===== src/rtl/spi_regbank_pkg.sv =====
// Shared widths and enumerations for the SPI / host register-bank arbiter.
package spi_regbank_pkg;
    localparam int unsigned AW_DEF = 9;
    localparam int unsigned DW_DEF = 32;

    typedef enum logic [1:0] {
        TAG_NONE,
        TAG_SPI,
        TAG_HOST
    } issue_tag_t;

    typedef enum logic [2:0] {
        GNT_NONE,
        GNT_SPI_WR,
        GNT_PEND,
        GNT_SPI_RD,
        GNT_HOST
    } grant_t;
endpackage


===== src/rtl/spi_regbank_arbiter_grant.sv =====
// Fixed-priority grant (SPI write > pending read > SPI read > host) and RAM mux.
module spi_reg_grant
    import spi_regbank_pkg::*;
#(
    parameter int unsigned AW = AW_DEF,
    parameter int unsigned DW = DW_DEF
) (
    input  logic          spi_wr_en,
    input  logic [AW-1:0] spi_wr_addr,
    input  logic [DW-1:0] spi_wr_data,
    input  logic          rd_pend,
    input  logic [AW-1:0] pend_addr,
    input  logic          spi_rd_en,
    input  logic [AW-1:0] spi_rd_addr,
    input  logic          host_req_valid,
    input  logic          host_req_we,
    input  logic [AW-1:0] host_req_addr,
    input  logic [DW-1:0] host_req_wdata,
    output grant_t        grant,
    output logic          host_req_ready,
    output logic          mem_en,
    output logic          mem_we,
    output logic [AW-1:0] mem_addr,
    output logic [DW-1:0] mem_wdata
);

    always_comb begin
        grant     = GNT_NONE;
        mem_we    = 1'b0;
        mem_addr  = '0;
        mem_wdata = '0;
        if (spi_wr_en) begin
            grant     = GNT_SPI_WR;
            mem_we    = 1'b1;
            mem_addr  = spi_wr_addr;
            mem_wdata = spi_wr_data;
        end else if (rd_pend) begin
            grant    = GNT_PEND;
            mem_addr = pend_addr;
        end else if (spi_rd_en) begin
            grant    = GNT_SPI_RD;
            mem_addr = spi_rd_addr;
        end else if (host_req_valid) begin
            grant     = GNT_HOST;
            mem_we    = host_req_we;
            mem_addr  = host_req_addr;
            mem_wdata = host_req_we ? host_req_wdata : '0;
        end
    end

    assign mem_en         = (grant != GNT_NONE);
    assign host_req_ready = host_req_valid & ~spi_wr_en & ~rd_pend & ~spi_rd_en;

endmodule


===== src/rtl/spi_regbank_arbiter.sv =====
// Shares a single-port register RAM between SPI register strobes (never stalled)
// and a valid/ready host port; returns registered SPI read data and host responses.
module spi_regbank_arbiter
    import spi_regbank_pkg::*;
#(
    parameter int unsigned AW            = AW_DEF,
    parameter int unsigned DW            = DW_DEF,
    parameter int unsigned HOST_MAX_WAIT = 64
) (
    input  logic          clk,
    input  logic          rst,
    input  logic          spi_wr_en,
    input  logic [AW-1:0] spi_wr_addr,
    input  logic [DW-1:0] spi_wr_data,
    input  logic          spi_rd_en,
    input  logic [AW-1:0] spi_rd_addr,
    output logic [DW-1:0] spi_rd_data,
    output logic          spi_rd_valid,
    input  logic          host_req_valid,
    input  logic          host_req_we,
    input  logic [AW-1:0] host_req_addr,
    input  logic [DW-1:0] host_req_wdata,
    output logic          host_req_ready,
    output logic          host_rsp_valid,
    output logic [DW-1:0] host_rsp_rdata,
    output logic          mem_en,
    output logic          mem_we,
    output logic [AW-1:0] mem_addr,
    output logic [DW-1:0] mem_wdata,
    input  logic [DW-1:0] mem_rdata,
    output logic          spi_rd_ovf,
    output logic          host_starve
);

    localparam int unsigned WW = $clog2(HOST_MAX_WAIT + 1);
    localparam logic [WW-1:0] WAIT_MAX = WW'(HOST_MAX_WAIT);

    grant_t        grant;
    logic          rd_pend;
    logic [AW-1:0] pend_addr;
    issue_tag_t    tag_q;
    issue_tag_t    tag_next;
    logic          host_wr_q;
    logic [WW-1:0] wait_cnt;
    logic          pend_load;

    spi_reg_grant #(
        .AW(AW),
        .DW(DW)
    ) u_grant (
        .spi_wr_en      (spi_wr_en),
        .spi_wr_addr    (spi_wr_addr),
        .spi_wr_data    (spi_wr_data),
        .rd_pend        (rd_pend),
        .pend_addr      (pend_addr),
        .spi_rd_en      (spi_rd_en),
        .spi_rd_addr    (spi_rd_addr),
        .host_req_valid (host_req_valid),
        .host_req_we    (host_req_we),
        .host_req_addr  (host_req_addr),
        .host_req_wdata (host_req_wdata),
        .grant          (grant),
        .host_req_ready (host_req_ready),
        .mem_en         (mem_en),
        .mem_we         (mem_we),
        .mem_addr       (mem_addr),
        .mem_wdata      (mem_wdata)
    );

    // A live SPI read that loses arbitration parks in the one-deep holding register.
    assign pend_load = spi_rd_en && (grant != GNT_SPI_RD);

    always_ff @(posedge clk) begin
        if (rst) begin
            rd_pend    <= 1'b0;
            pend_addr  <= '0;
            spi_rd_ovf <= 1'b0;
        end else if (pend_load) begin
            rd_pend   <= 1'b1;
            pend_addr <= spi_rd_addr;
            if (rd_pend && grant != GNT_PEND)
                spi_rd_ovf <= 1'b1;
        end else if (grant == GNT_PEND) begin
            rd_pend <= 1'b0;
        end
    end

    always_comb begin
        tag_next = TAG_NONE;
        case (grant)
            GNT_PEND, GNT_SPI_RD: tag_next = TAG_SPI;
            GNT_HOST:             tag_next = TAG_HOST;
            default:              tag_next = TAG_NONE;
        endcase
    end

    always_ff @(posedge clk) begin
        if (rst) begin
            tag_q     <= TAG_NONE;
            host_wr_q <= 1'b0;
        end else begin
            tag_q     <= tag_next;
            host_wr_q <= (grant == GNT_HOST) && host_req_we;
        end
    end

    always_ff @(posedge clk) begin
        if (rst) begin
            spi_rd_data  <= '0;
            spi_rd_valid <= 1'b0;
        end else begin
            spi_rd_valid <= (tag_q == TAG_SPI);
            if (tag_q == TAG_SPI)
                spi_rd_data <= mem_rdata;
        end
    end

    // Host response is taken straight off the RAM port; rst suppresses an in-flight one.
    assign host_rsp_valid = (tag_q == TAG_HOST) && !rst;
    assign host_rsp_rdata = (host_rsp_valid && !host_wr_q) ? mem_rdata : '0;

    always_ff @(posedge clk) begin
        if (rst) begin
            wait_cnt    <= '0;
            host_starve <= 1'b0;
        end else if (host_req_valid && host_req_ready) begin
            wait_cnt <= '0;
        end else if (host_req_valid && wait_cnt != WAIT_MAX) begin
            wait_cnt <= wait_cnt + 1'b1;
            if (wait_cnt == WAIT_MAX - 1'b1)
                host_starve <= 1'b1;
        end
    end

endmodule


===== config.mk =====
export PLATFORM = ihp-sg13g2
export DESIGN_NAME = spi_regbank_arbiter
export DESIGN_NICKNAME = d
export VERILOG_FILES = /design/src/rtl/spi_regbank_pkg.sv /design/src/rtl/spi_regbank_arbiter_grant.sv /design/src/rtl/spi_regbank_arbiter.sv
export SDC_FILE = /design/constraint.sdc
export NUM_CORES = 1
export LEC_CHECK = 0
export BUFFER_PORTS_ARGS = -buffer_cell sg13g2_buf_2
export CORE_UTILIZATION = 35
export CTS_CLUSTER_SIZE = 5
export DETAILED_ROUTE_END_ITERATION = 10
export HOLD_SLACK_MARGIN = 0.1
export PLACE_DENSITY_LB_ADDON = 0.05
export SKIP_CTS_REPAIR_TIMING = 1
export SYNTH_ARGS = -nofsm -noshare
export SYNTH_HDL_FRONTEND = slang
export SYNTH_SLANG_ARGS = --single-unit

===== constraint.sdc =====
create_clock -name clk -period 1.7 [get_ports clk]
set_input_delay 0.51 -clock clk [delete_from_list [all_inputs] [get_ports clk]]
set_output_delay 0.51 -clock clk [all_outputs]
set_load 0.05 [all_outputs]

* After elaboration in Yosys (flattened, before gate mapping)
Index checks and enable logic that the tools add are counted.
Word-level totals: register bits after elaboration 55, input port bits 129, output and inout port bits 112, word-level logic and storage cells 62
Cells by class: add/subtract/negate cells 1, equality and inequality tests 9, muxes and demuxes 21, bitwise operators 7, reduce and logical (&&, ||, !) cells 15
Operators by type and width (count):
- two-way mux 32 bit | 6
- two-way mux 9 bit | 4
- two-way mux 3 bit | 4
- adder 7 x 1 -> 7 bit (second input constant) | 1
- equality test 7 x 6 -> 1 bit (second input constant) | 1
- logical AND 1 bit | 7
- inequality test 7 bit (second input constant) | 1
- equality test 3 x 2 -> 1 bit (second input constant) | 2
- two-way mux 1 bit | 6
- inequality test 3 x 2 -> 1 bit (second input constant) | 2
- NOT 1 bit | 4
- case mux 2 bit (2 select lines) | 1
- OR reduction 2 bit | 2
- bitwise AND 1 bit | 3
- equality test 3 bit (second input constant) | 1
- AND reduction 3 bit | 1
- nonzero test 3 bit | 1
- equality test 2 x 1 -> 1 bit (second input constant) | 1
- equality test 2 bit (second input constant) | 1
- zero test 1 bit | 2
- AND reduction 2 bit | 1
- nonzero test 2 bit | 1

* Logic depth before layout (Yosys ltp)
Gate-level depths: netlist of the first run.
word-level depth 7, mapped depth 6, mapped depth without buffers 3

* Cells and area by module
Synthesis of the first run repeated with hierarchy kept, for this count alone.
Unflattened totals: cells, all modules 441, area total of the unflattened synthesis 6092.8 µm²
By module, submodules not included:
- spi_regbank_arbiter | instances 1, cells each 284, area an instance 4786.4 µm², seq. area each 2694.4 µm²
- spi_reg_grant | instances 1, cells each 157, area an instance 1306.4 µm², seq. area each 0.0 µm²

* Least setup slack after synthesis of the first run
Ideal clock, no wire load.
path type input to output, start input spi_rd_en, end output mem_we, arrival 1300 ps, required time 1190 ps, slack -110 ps, stages on the path 5, path buffers 2, path through buf_4 nor2b_2 buf_1 nand2_1 o21ai_1
Between the ends: longest elaborated chain between the ends 3
Ends and longest elaborated chain:
- start: declaration | RTL line spi_regbank_arbiter.sv:15 | input logic spi_rd_en,
- two-way mux 1 bit | RTL line spi_regbank_arbiter_grant.sv:40 | end else if (spi_rd_en) begin
- two-way mux 1 bit | RTL line spi_regbank_arbiter_grant.sv:37 | end else if (rd_pend) begin
- two-way mux 1 bit | RTL line spi_regbank_arbiter_grant.sv:32 | if (spi_wr_en) begin
- end: declaration | RTL line spi_regbank_arbiter.sv:27 | output logic mem_we,
Every way passes these cells.

* Worst setup path in the final report of the first run
start input spi_wr_en, end output mem_wdata[1]
Between the ends: longest elaborated chain between the ends 1
Ends and longest elaborated chain:
- start: declaration | RTL line spi_regbank_arbiter.sv:12 | input logic spi_wr_en,
- two-way mux 32 bit | RTL line spi_regbank_arbiter_grant.sv:32
- end: declaration | RTL line spi_regbank_arbiter.sv:29 | output logic [DW-1:0] mem_wdata,
Every way passes these cells.

==> results of run 1 <==
## cells by family after synthesis
| kind of cell | Yosys count | share of synthesized area [%] |
|---|---|---|
| xor gates and xnor gates | 4 | 0.956 |
| DFF | 55 | 44.4 |
| AOI/OAI and AO/OA | 96 | 17.2 |
| buffers and inverters | 38 | 6.51 |
| and+or+nand+nor | 200 | 28.2 |
| muxes | 9 | 2.69 |
| other | 1 | 0.119 |
## path summary, 6_finish.rpt
check	to	slack [ps]	cells past startpoint
max	mem_wdata[1]	-30	7
min	spi_rd_data[31]	300	2
max reg2reg	spi_rd_data[15]	630	5
min reg2reg	spi_rd_data[31]	300	2
## power groups by stage
stage	Sequential (mW)	Clock (mW)	Combinational (mW)
after detailed placement	1.85	0	0.610
after floorplan	1.89	0	0.326
after global routing	1.82	0.546	0.769
after CTS	1.82	0.504	0.611
after global placement	1.85	0	0.603
final	1.82	0.476	0.723
## metal layers
| layer | part of all wire, % | track usage (%) | vias to the layer above | wire length (µm) |
|---|---|---|---|---|
| Metal5 | 0 | 0 | - | 0 |
| Metal4 | 1.1 | 0 | 0 | 211 |
| Metal3 | 46 | 14.1 | 49 | 8610 |
| Metal2 | 52 | 19.8 | 1622 | 9750 |
| Metal1 | - | - | 2004 | - |
## registers in the layout, summed over array words and instances, names as in the netlist
name and flops:
spi_rd_data 32, pend_addr 9, wait_cnt 7, tag_q 2
host_starve 1, host_wr_q 1, rd_pend 1, spi_rd_ovf 1
spi_rd_valid 1
## critical path: cells and delay by family
| kind | cells | cell delay [ps] |
|---|---|---|
| AO/OA/AOI/OAI | 1 | 120 |
| buffers and inverters | 4 | 340 |
| AND/OR/NAND/NOR | 2 | 240 |
## area by class of cell
type / instances / area (µm²) / area share, %
Timing Repair Buffer: 305 / 4050 / 38.9
Multi-Input combinational cell: 309 / 3090 / 29.7
Sequential cell: 55 / 2700 / 25.9
Tie cell: 55 / 399 / 3.84
Clock buffer: 9 / 131 / 1.26
Inverter: 4 / 23.6 / 0.227
Clock inverter: 1 / 5.44 / 0.0524
## through the flow
step	TNS [ps]	total power, mW	instances
2_1_floorplan	-138	2.22	457
3_3_place_gp	-2220	2.45	723
3_5_place_dp	-2770	2.46	723
4_1_cts	-3190	2.94	733
5_1_grt	-2640	3.14	738
6_report	-201	3.02	738
## cells in the final DEF, fill, tap and decap left out
cell      count
nor3_1        2
or3_1         2
nand3b_1      1
and2_1       35
and3_1        1
buf_2       177
a21o_2       29
nand3_1      12
nor4_1        1
xnor2_1       2
nor4_2        1
or4_1         1
nand2b_1      1
mux2_1        9
xor2_1        2
buf_4        23
nand2_1      68
and3_2        1
o21ai_1      15
buf_16        7
buf_1        37
dfrbpq_2      1
and2_2       30
a21oi_1      38
nor2_1       16
nor2b_2       1
a21o_1        5
tiehi        55
or2_1         1
buf_8        70
nor3_2        1
inv_2         1
nand4_1       1
nor2b_1      22
nor2_2        1
a221oi_1      9
inv_1         4
and4_1        1
dfrbpq_1     54
==> out/metrics.csv, run 1 <==
stage,metric,value,unit
place,pre_cts_ws,-98.0,ps
routing,drc_errors,0,
logic_synthesis,synth.cell_area,6070,µm²
routing,vias,3675,
power,combPwrFrac,23.9,%
flow_run,max_cap_violations,0,
timing,worstMarginPinSlew,300,ps
setup_path,crit_chain,"buf_2, nor2_2, and3_2, buf_16, buf_16, a21o_1, buf_8",
worst_hold_path,hold_class,reg -> reg,
timing,slew_violations,0,
power,leakagePower,505,nW
logic_synthesis,ys_seq_elements,55,
logic_synthesis,post_synth_num_cell_types,32,
die,rows,34,
logic_synthesis,yosys.area.top_type,dfrbpq_1,
die,die_height,167,µm
global_routing,grt_util_all_layers,8.31,%
finish,final_util,61.7,%
finish,drive_gt1_share,46.5,%
power,netSwitchingFraction,22.4,%
status,status,"complete, but fails checks",
timing,post-route-period-util,102,%
clock_tree,cts_tree,done,
routing,ant_nets,0,
setup_path,critical_path_required,1190,ps
die,fp.dieW,167,µm
setup_path,crit_path_max_fanout,8,
die,start_util,36.1,%
timing,hold_slack,301,ps
setup_path,cp-start-kind,primary input,
global_routing,grt_pass1_wl,26.5,mm
worst_hold_path,worstHoldStart,spi_rd_data[31],
finish,num-nets-final,868,
setup_path,crit_slowest_cell,and3_2,
clock_tree,cts.clk_slew.worst_paths,50,ps
timing,skew,5.53,ps
logic_synthesis,synth_area_leaders,"dfrbpq_1 44%, and2_1 9.7%, nand2_1 8.1%, a21o_1 7.1%, a21oi_1 5.7%",
setup_path,crit_start,spi_wr_en,
place,place_hpwl,15.0,mm
die,dieArea,27800,µm²
die,taps,0,
setup_path,critPathMaxStageDelay,180,ps
timing,max_slew_margin,88.0,%
logic_synthesis,ys_top_cells_by_count,"68 x nand2_1, 65 x and2_1, 55 x dfrbpq_1",
clock_tree,cts_buffers,9,
setup_path,cpMostUsedCell,buf_16,
global_routing,grt_overflow,0,
routing,drt_iter0_markers,156,
timing,worst_slack,-34.2,ps
logic_synthesis,yosysMostFrequentCell,nand2_1,
logic_synthesis,yosysSeqAreaShare,44.4,%
power,p_int,2.34,mW
timing,drv_fanout,0,
status,violations,setup timing,
logic_synthesis,synth.top_cell.area_share,44.4,%
logic_synthesis,postSynthCellCount,403,
logic_synthesis,avgSynthCellArea,15.1,µm²
finish,design_area,10400,µm²
logic_synthesis,synthFlopType,dfrbpq_1,
clock_tree,htreeDepth,3,
routing,routed_via_density,4.98,
setup_path,reg2reg_from,tag_q[0],
setup_path,critical_path_arrival,1220,ps
finish,fillerInstances,891,
power,p_switching,0.676,mW
power,p_clk_share,15.8,%
clock_tree,clock_path_buffers,2,
timing,final_hold_viol_count,0,
logic_synthesis,yosysWarningCount,1,
routing,routedWlPerCell,25.2,µm
global_routing,antenna_found_initial,0,
place,io_buffers,240,
timing,rsz0062_at_grt,yes,
power,p_seq_share,60.3,%
global_routing,grt_max_degree,10,
setup_path,endpoint_kind,output pin,
timing,period_minus_slack,1730,ps
routing,drt_wl_total,18.6,mm
setup_path,crit_type,in -> out,
finish,diodes,0,
clock_tree,cts_num_sinks,55,
place,place_congestion,0.634,
clock_tree,cts_root_buf,buf_4,
power,ir_drop,0.00277,V
power,power_density,291,nW/µm²
global_routing,grt_pass1_vias,3921,
die,io_pins,241,
die,coreArea,16800,µm²
timing,fmaxAchievable,577,MHz
clock_tree,clk_latency,230,ps
place,placed_cell_area,9000,µm²
timing,setup_violations,25,
finish,syn2layout_area_growth,71.1,%
routing,dr.pass1.iters,4,
No activity file was read; power rests on OpenSTA's default activity.
==> run 2: changes to the inputs <==
--- a/config.mk
+++ b/config.mk
@@ -5,6 +5,7 @@
 export SDC_FILE = /design/constraint.sdc
 export NUM_CORES = 1
 export LEC_CHECK = 0
+export ABC_AREA = 1
 export BUFFER_PORTS_ARGS = -buffer_cell sg13g2_buf_2
 export CORE_UTILIZATION = 35
 export CTS_CLUSTER_SIZE = 5
==> run 2 against run 1 <==
The run still ends with setup timing unresolved. Critical path type unchanged. Sequential power about the same. Critical path depth up 2. Fmax down 4.7%.
==> out/metrics.csv, run 2 <==
stage,metric,value,unit,change
status,status,"complete, but fails checks",,
status,violations,setup timing,,
routing,vias,3801,,+3.4%
timing,final_hold_viol_count,0,,unchanged
timing,worst_slack,-119,ps,-84.8 ps
logic_synthesis,yosysSeqAreaShare,47.0,%,+2.7 points
power,netSwitchingFraction,23.5,%,+1.1 points
routing,drc_errors,0,,unchanged
power,leakagePower,449,nW,-11%
routing,metal2_length,10.6,mm,+8.6%
clock_tree,cts_tree,done,,
logic_synthesis,synth.cell_area,5730,µm²,-5.7%
clock_tree,cts_root_buf,buf_4,,
timing,drv_fanout,0,,unchanged
finish,largest-register,spi_rd_data,,
power,power.total,3.02,mW,about the same
power,combPwrFrac,23.4,%,-0.5 points
timing,max_slew_margin,92.0,%,+4.0 points
place,pre_cts_ws,-105,ps,-7.13 ps
timing,rsz0062_at_grt,yes,,
clock_tree,cts_buffers,9,,unchanged
timing,period_minus_slack,1820,ps,+84.8 ps
logic_synthesis,yosys.area.top_type,dfrbpq_1,,
clock_tree,clk_latency,230,ps,about the same
timing,slew_violations,0,,unchanged
die,rows,33,,-2.9%
setup_path,cpLargestDelayFamily,buffers and inverters,,
global_routing,grt_overflow,0,,unchanged
routing,drt_wl_total,17.9,mm,-3.5%
timing,setup_violations,39,,+56%
logic_synthesis,ys_top_cells_by_count,"90 x inv_1, 74 x o21ai_1, 59 x nor2_1",,
setup_path,critPathMaxStageDelay,160,ps,-20 ps
logic_synthesis,yosysWarningCount,1,,unchanged
place,place_inst,767,,+6.1%
finish,drive_gt1_share,40.9,%,-5.6 points
routing,drt_iter0_markers,133,,-15%
finish,biggestRegsByFlops,"spi_rd_data: 32 flops, pend_addr: 9 flops, wait_cnt: 7 flops",,
power,p_switching,0.710,mW,+5.0%
timing,post-route-period-util,107,%,+5.0 points
die,taps,0,,unchanged
global_routing,grt_pass1_vias,3845,,-1.9%
routing,routed_via_density,4.85,,-2.5%
routing,dr.pass1.iters,4,,unchanged
logic_synthesis,post_synth_num_cell_types,22,,-31%
timing,fmaxAchievable,550,MHz,-4.7%
finish,diodes,0,,unchanged
global_routing,antenna_found_initial,0,,unchanged
setup_path,path_buf_inv,5,,+1
finish,design_area,10100,µm²,-3.0%
finish,final_cell_mix,"170 x buf_2, 90 x inv_1, 74 x o21ai_1, 55 x dfrbpq_1, 55 x tiehi",,
setup_path,crit_chain,"buf_16, nor2_2, nand3_1, inv_2, nand2_2, buf_8, buf_8, o21ai_1, buf_4",,
die,coreArea,15900,µm²,-5.4%
routing,wl_metal3,6.98,mm,-19%
finish,num-nets-final,913,,+5.2%
worst_hold_path,hold_class,reg -> reg,,
logic_synthesis,synthFlopType,dfrbpq_1,,
routing,ant_nets,0,,unchanged
die,io_pins,241,,unchanged
place,place_hpwl,14.8,mm,-1.1%
finish,syn2layout_area_growth,75.9,%,
die,dieArea,26600,µm²,-4.5%
setup_path,crit_path_max_fanout,7,,-1
place,place_congestion,0.565,,-11%
finish,largest_register_ff_count,32,,unchanged
setup_path,critical_path_arrival,1310,ps,+90 ps
setup_path,cp-start-kind,primary input,,
die,die_height,163,µm,-2.3%
clock_tree,cts_num_sinks,55,,unchanged
clock_tree,clock_path_buffers,2,,unchanged
setup_path,crit_type,in -> out,,
power,p_int,2.31,mW,-1.4%
finish,final_util,63.3,%,+1.6 points
global_routing,grt_pass1_wl,25.2,mm,-5.1%
power,p_clk_share,15.5,%,-0.3 points
global_routing,grt_util_all_layers,8.34,%,+0.029 points
routing,top_layer,Metal4,,
clock_tree,cts.clk_slew.worst_paths,50,ps,about the same
die,fp.dieW,163,µm,-2.3%
logic_synthesis,postSynthCellCount,442,,+9.7%
place,io_buffers,240,,unchanged
power,p_seq_share,61.2,%,+0.9 points
flow_run,max_cap_violations,0,,unchanged
logic_synthesis,synth.top_cell.area_share,47.0,%,+2.7 points
setup_path,endpoint_kind,output pin,,
logic_synthesis,synth_area_leaders,"dfrbpq_1 47%, o21ai_1 12%, inv_1 8.6%, nor2_1 7.5%, a21oi_1 7.0%",,
place,placed_cell_area,8870,µm²,-1.5%
setup_path,cpMostUsedCell,buf_8,,
die,start_util,36.0,%,-0.094 points
setup_path,crit_slowest_cell,buf_4,,
clock_tree,htreeDepth,3,,unchanged
timing,hold_slack,307,ps,+5.87 ps
timing,worstMarginPinSlew,200,ps,-100 ps
routing,wl_metal4,354,µm,+68%
logic_synthesis,ys_seq_elements,55,,unchanged
power,ir_drop,0.00440,V,+59%
setup_path,critical_path_required,1190,ps,about the same
finish,layout_commonest_cell,buf_2,,
logic_synthesis,yosysMostFrequentCell,inv_1,,
finish,fin_cells,783,,+6.1%
routing,routedWlPerCell,22.9,µm,-9.1%
logic_synthesis,avgSynthCellArea,13.0,µm²,-14%
power,power_density,300,nW/µm²,+3.1%
timing,setup_tns,-2360,ps,-2160 ps
timing,skew,2.80,ps,-2.73 ps
global_routing,grt_max_degree,9,,-1
[run 2: changes by cell type after synthesis, moves of 7 or more]
| cell | change |
|---|---|
| inv_1 | +86 |
| and2_1 | -65 |
| o21ai_1 | +59 |
| nor2_1 | +43 |
| a21o_1 | -34 |
| nor2b_1 | -20 |
| a22oi_1 | +18 |
| nand2_1 | -17 |
| a221oi_1 | -9 |
| mux2_1 | -9 |
| buf_1 | -7 |
| buf_8 | -7 |
| nand3_1 | -7 |
[run 2: per-layer routing]
layer	vias to the layer above	track usage, %
Metal1	2078	-
Metal2	1675	21.8
Metal4	0	0
Metal3	48	12.6
Metal5	-	0
[run 2: final cells by class]
class	instances	area (µm²)
multi-input combinational	269	2460
clock inverter	1	5.44
clock buffer	9	131
timing repair buffer	303	3880
sequential	55	2690
tie	55	399
fill	887	5850
inverter	91	510
[run 2: cells by family after synthesis]
logic type	synth area share, %
AND/OR/NAND/NOR	17.1
XOR/XNOR	0.760
flip-flops	47.0
AO/OA/AOI/OAI	22.3
other	0.127
buffers and inverters	12.7
[run 2: final timing paths]
check / start / to / slack (ps) / cells past startpoint
max reg2reg: tag_q[1] / spi_rd_data[27] / 640 / 7
min reg2reg: host_starve / host_starve / 310 / 2
max: spi_rd_en / mem_wdata[16] / -120 / 9
min: host_starve / host_starve / 310 / 2
[run 2: worst reg2reg max path, delay by kind of cell (launching register included)]
family / cells / stage delay [ps]
compound gates: 2 / 160
buf+inv: 4 / 550
flops: 1 / 170
simple gates: 1 / 60
[run 2: power groups by stage]
stage / logic (mW) / registers [mW] / clock network (mW)
5_1_grt: 0.756 / 1.85 / 0.525
6_report: 0.706 / 1.85 / 0.467
3_3_place_gp: 0.616 / 1.87 / 0
4_1_cts: 0.624 / 1.85 / 0.487
3_5_place_dp: 0.623 / 1.87 / 0
2_1_floorplan: 0.308 / 1.94 / 0
==> run 3: changes to the inputs <==
--- a/config.mk
+++ b/config.mk
@@ -7,6 +7,7 @@
 export LEC_CHECK = 0
 export ABC_AREA = 1
 export BUFFER_PORTS_ARGS = -buffer_cell sg13g2_buf_2
+export CORE_ASPECT_RATIO = 0.75
 export CORE_UTILIZATION = 35
 export CTS_CLUSTER_SIZE = 5
 export DETAILED_ROUTE_END_ITERATION = 10
==> run 3 against run 2 <==
The flow still finishes with violations (setup timing). Power increased by 7.8%. Critical endpoint is now mem_wdata[18]. First-iteration DRC count increased by 38%. Worst hold slack got worse by 4.3 ps. Largest power group unchanged. Global-route usage increased by 0.43 points.
==> out/metrics.csv, run 3 (same netlist as run 2, synthesis figures left out) <==
stage,metric,value,unit,change
clock_tree,clk_latency,180,ps,-50 ps
routing,dr.pass1.iters,5,,+1
clock_tree,cts.clk_slew.worst_paths,30,ps,-20 ps
setup_path,crit_start,spi_rd_en,,
flow_run,max_cap_violations,0,,unchanged
power,ir_drop,0.0169,V,+280%
place,placed_cell_area,8790,µm²,-0.84%
die,io_pins,241,,unchanged
clock_tree,cts_num_sinks,55,,unchanged
place,place_congestion,0.538,,-4.8%
global_routing,grt_util_all_layers,8.77,%,+0.43 points
status,status,"complete, but fails checks",,
routing,vias,3768,,-0.87%
timing,post-route-period-util,109,%,+1.8 points
routing,routed_via_density,4.81,,-0.99%
global_routing,grt_pass1_wl,26.6,mm,+5.8%
clock_tree,cts_tree,done,,
timing,worst_slack,-150,ps,-31.1 ps
die,fp.dieW,183,µm,+12%
setup_path,r2r_slack,600,ps,-40 ps
timing,final_hold_viol_count,0,,unchanged
timing,skew,3.41,ps,+0.611 ps
clock_tree,cts_root_buf,buf_8,,
global_routing,grt_overflow,0,,unchanged
setup_path,critical_path_required,1190,ps,about the same
finish,diodes,0,,unchanged
setup_path,crit_path_max_fanout,7,,unchanged
timing,worstMarginPinSlew,202,ps,+2.03 ps
finish,drive_gt1_share,40.9,%,+0.075 points
die,die_height,146,µm,-11%
setup_path,r2r_cells,7,,unchanged
timing,max_slew_margin,92.0,%,about the same
setup_path,crit_type,in -> out,,
place,place_hpwl,15.7,mm,+6.0%
finish,layout_commonest_cell,buf_2,,
setup_path,critical_path_arrival,1340,ps,+30 ps
worst_hold_path,hold_class,reg -> reg,,
die,rows,28,,-15%
setup_path,reg2reg_from,tag_q[1],,
die,dieArea,26600,µm²,+0.35%
finish,largest_register_ff_count,32,,unchanged
clock_tree,clock_path_buffers,2,,unchanged
timing,slew_violations,0,,unchanged
finish,biggestRegsByFlops,"spi_rd_data: 32 flops, pend_addr: 9 flops, wait_cnt: 7 flops",,
status,violations,setup timing,,
finish,final_cell_mix,"172 x buf_2, 90 x inv_1, 74 x o21ai_1, 57 x buf_8",,
timing,rsz0062_at_grt,yes,,
routing,wl_metal4,265,µm,-25%
clock_tree,htreeDepth,3,,unchanged
setup_path,r2r-end,spi_rd_data[17],,
timing,fmaxAchievable,541,MHz,-1.7%
timing,drv_fanout,0,,unchanged
routing,drt_iter0_markers,184,,+38%
die,coreArea,15600,µm²,-2.1%
routing,drt_wl_total,18.8,mm,+4.9%
die,start_util,36.7,%,+0.76 points
routing,drc_errors,0,,unchanged
finish,design_area,10100,µm²,-0.23%
setup_path,endpoint,mem_wdata[18],,
routing,routedWlPerCell,24.0,µm,+4.7%
routing,wl_metal3,7.47,mm,+7.1%
finish,largest-register,spi_rd_data,,
finish,syn2layout_area_growth,75.5,%,
power,power_density,324,nW/µm²,+8.1%
clock_tree,cts_buffers,9,,unchanged
global_routing,grt_max_degree,9,,unchanged
routing,metal2_length,11.1,mm,+4.4%
timing,period_minus_slack,1850,ps,+31.1 ps
finish,num-nets-final,914,,+0.11%
setup_path,cp-start-kind,primary input,,
place,io_buffers,240,,unchanged
finish,final_util,64.5,%,+1.2 points
power,leakagePower,429,nW,-4.4%
global_routing,antenna_found_initial,0,,unchanged
global_routing,grt_pass1_vias,3835,,-0.26%
routing,ant_nets,0,,unchanged
setup_path,endpoint_kind,output pin,,
die,taps,0,,unchanged
timing,setup_violations,39,,unchanged
==> run 3: cell count changes in the layout (fill, tap and decap cells not counted), sizes merged <==
cell	before	now
buf	312	313
==> run 3: worst max-delay path, cell delays in order <==
cell     delay [ps]
buf_16           60
nor2_2           50
nand3_1         120
inv_2            50
nand2_2         140
buf_4           130
o21ai_1         110
buf_2           180
==> run 3: final cells by class <==
type	count	area [µm²]
tie cells	55	399
fillers	838	5540
clock inverters	1	5.44
inverters	91	510
flip-flops and latches	55	2690
multi-input cells	269	2470
clock buffers	9	212
repair buffers	304	3770
==> run 3: layer usage <==
layer | up-vias | track usage [%] | share of wire (%)
Metal1 | 2077 | - | -
Metal2 | 1628 | 22.6 | 59
Metal3 | 63 | 13.5 | 40
Metal4 | 0 | 0 | 1.4
Metal5 | - | 0 | 0
==> run 3: how the worst min path moves through the flow <==
| stage | slack [ps] | start | depth (start not counted) | end |
|---|---|---|---|---|
| 6_report | 300 | host_starve | 2 | host_starve |
| 5_1_grt | 330 | spi_rd_ovf | 2 | spi_rd_ovf |
| 4_1_cts | 310 | tag_q[0] | 2 | spi_rd_valid |
| 3_5_place_dp | 290 | host_starve | 2 | host_starve |
| 3_3_place_gp | 290 | spi_rd_ovf | 2 | spi_rd_ovf |
| 2_1_floorplan | 280 | tag_q[0] | 2 | spi_rd_valid |
==> run 3: per-stage QoR <==
step	hold slack, ps	total power, mW	setup WS, ps	setup TNS [ps]	instances
4_1_cts	307	3.19	-141	-4380	779
3_5_place_dp	291	2.50	-139	-4250	769
5_1_grt	328	3.38	-219	-7430	784
3_3_place_gp	289	2.48	-115	-3190	769
2_1_floorplan	276	2.25	-213	-12660	496
6_report	303	3.26	-150	-4180	784
==> run 3: report_power, final <==
group	internal, mW	switching, mW
registers	1.83	0.0252
logic	0.283	0.421
clock network	0.391	0.302
total	2.51	0.749
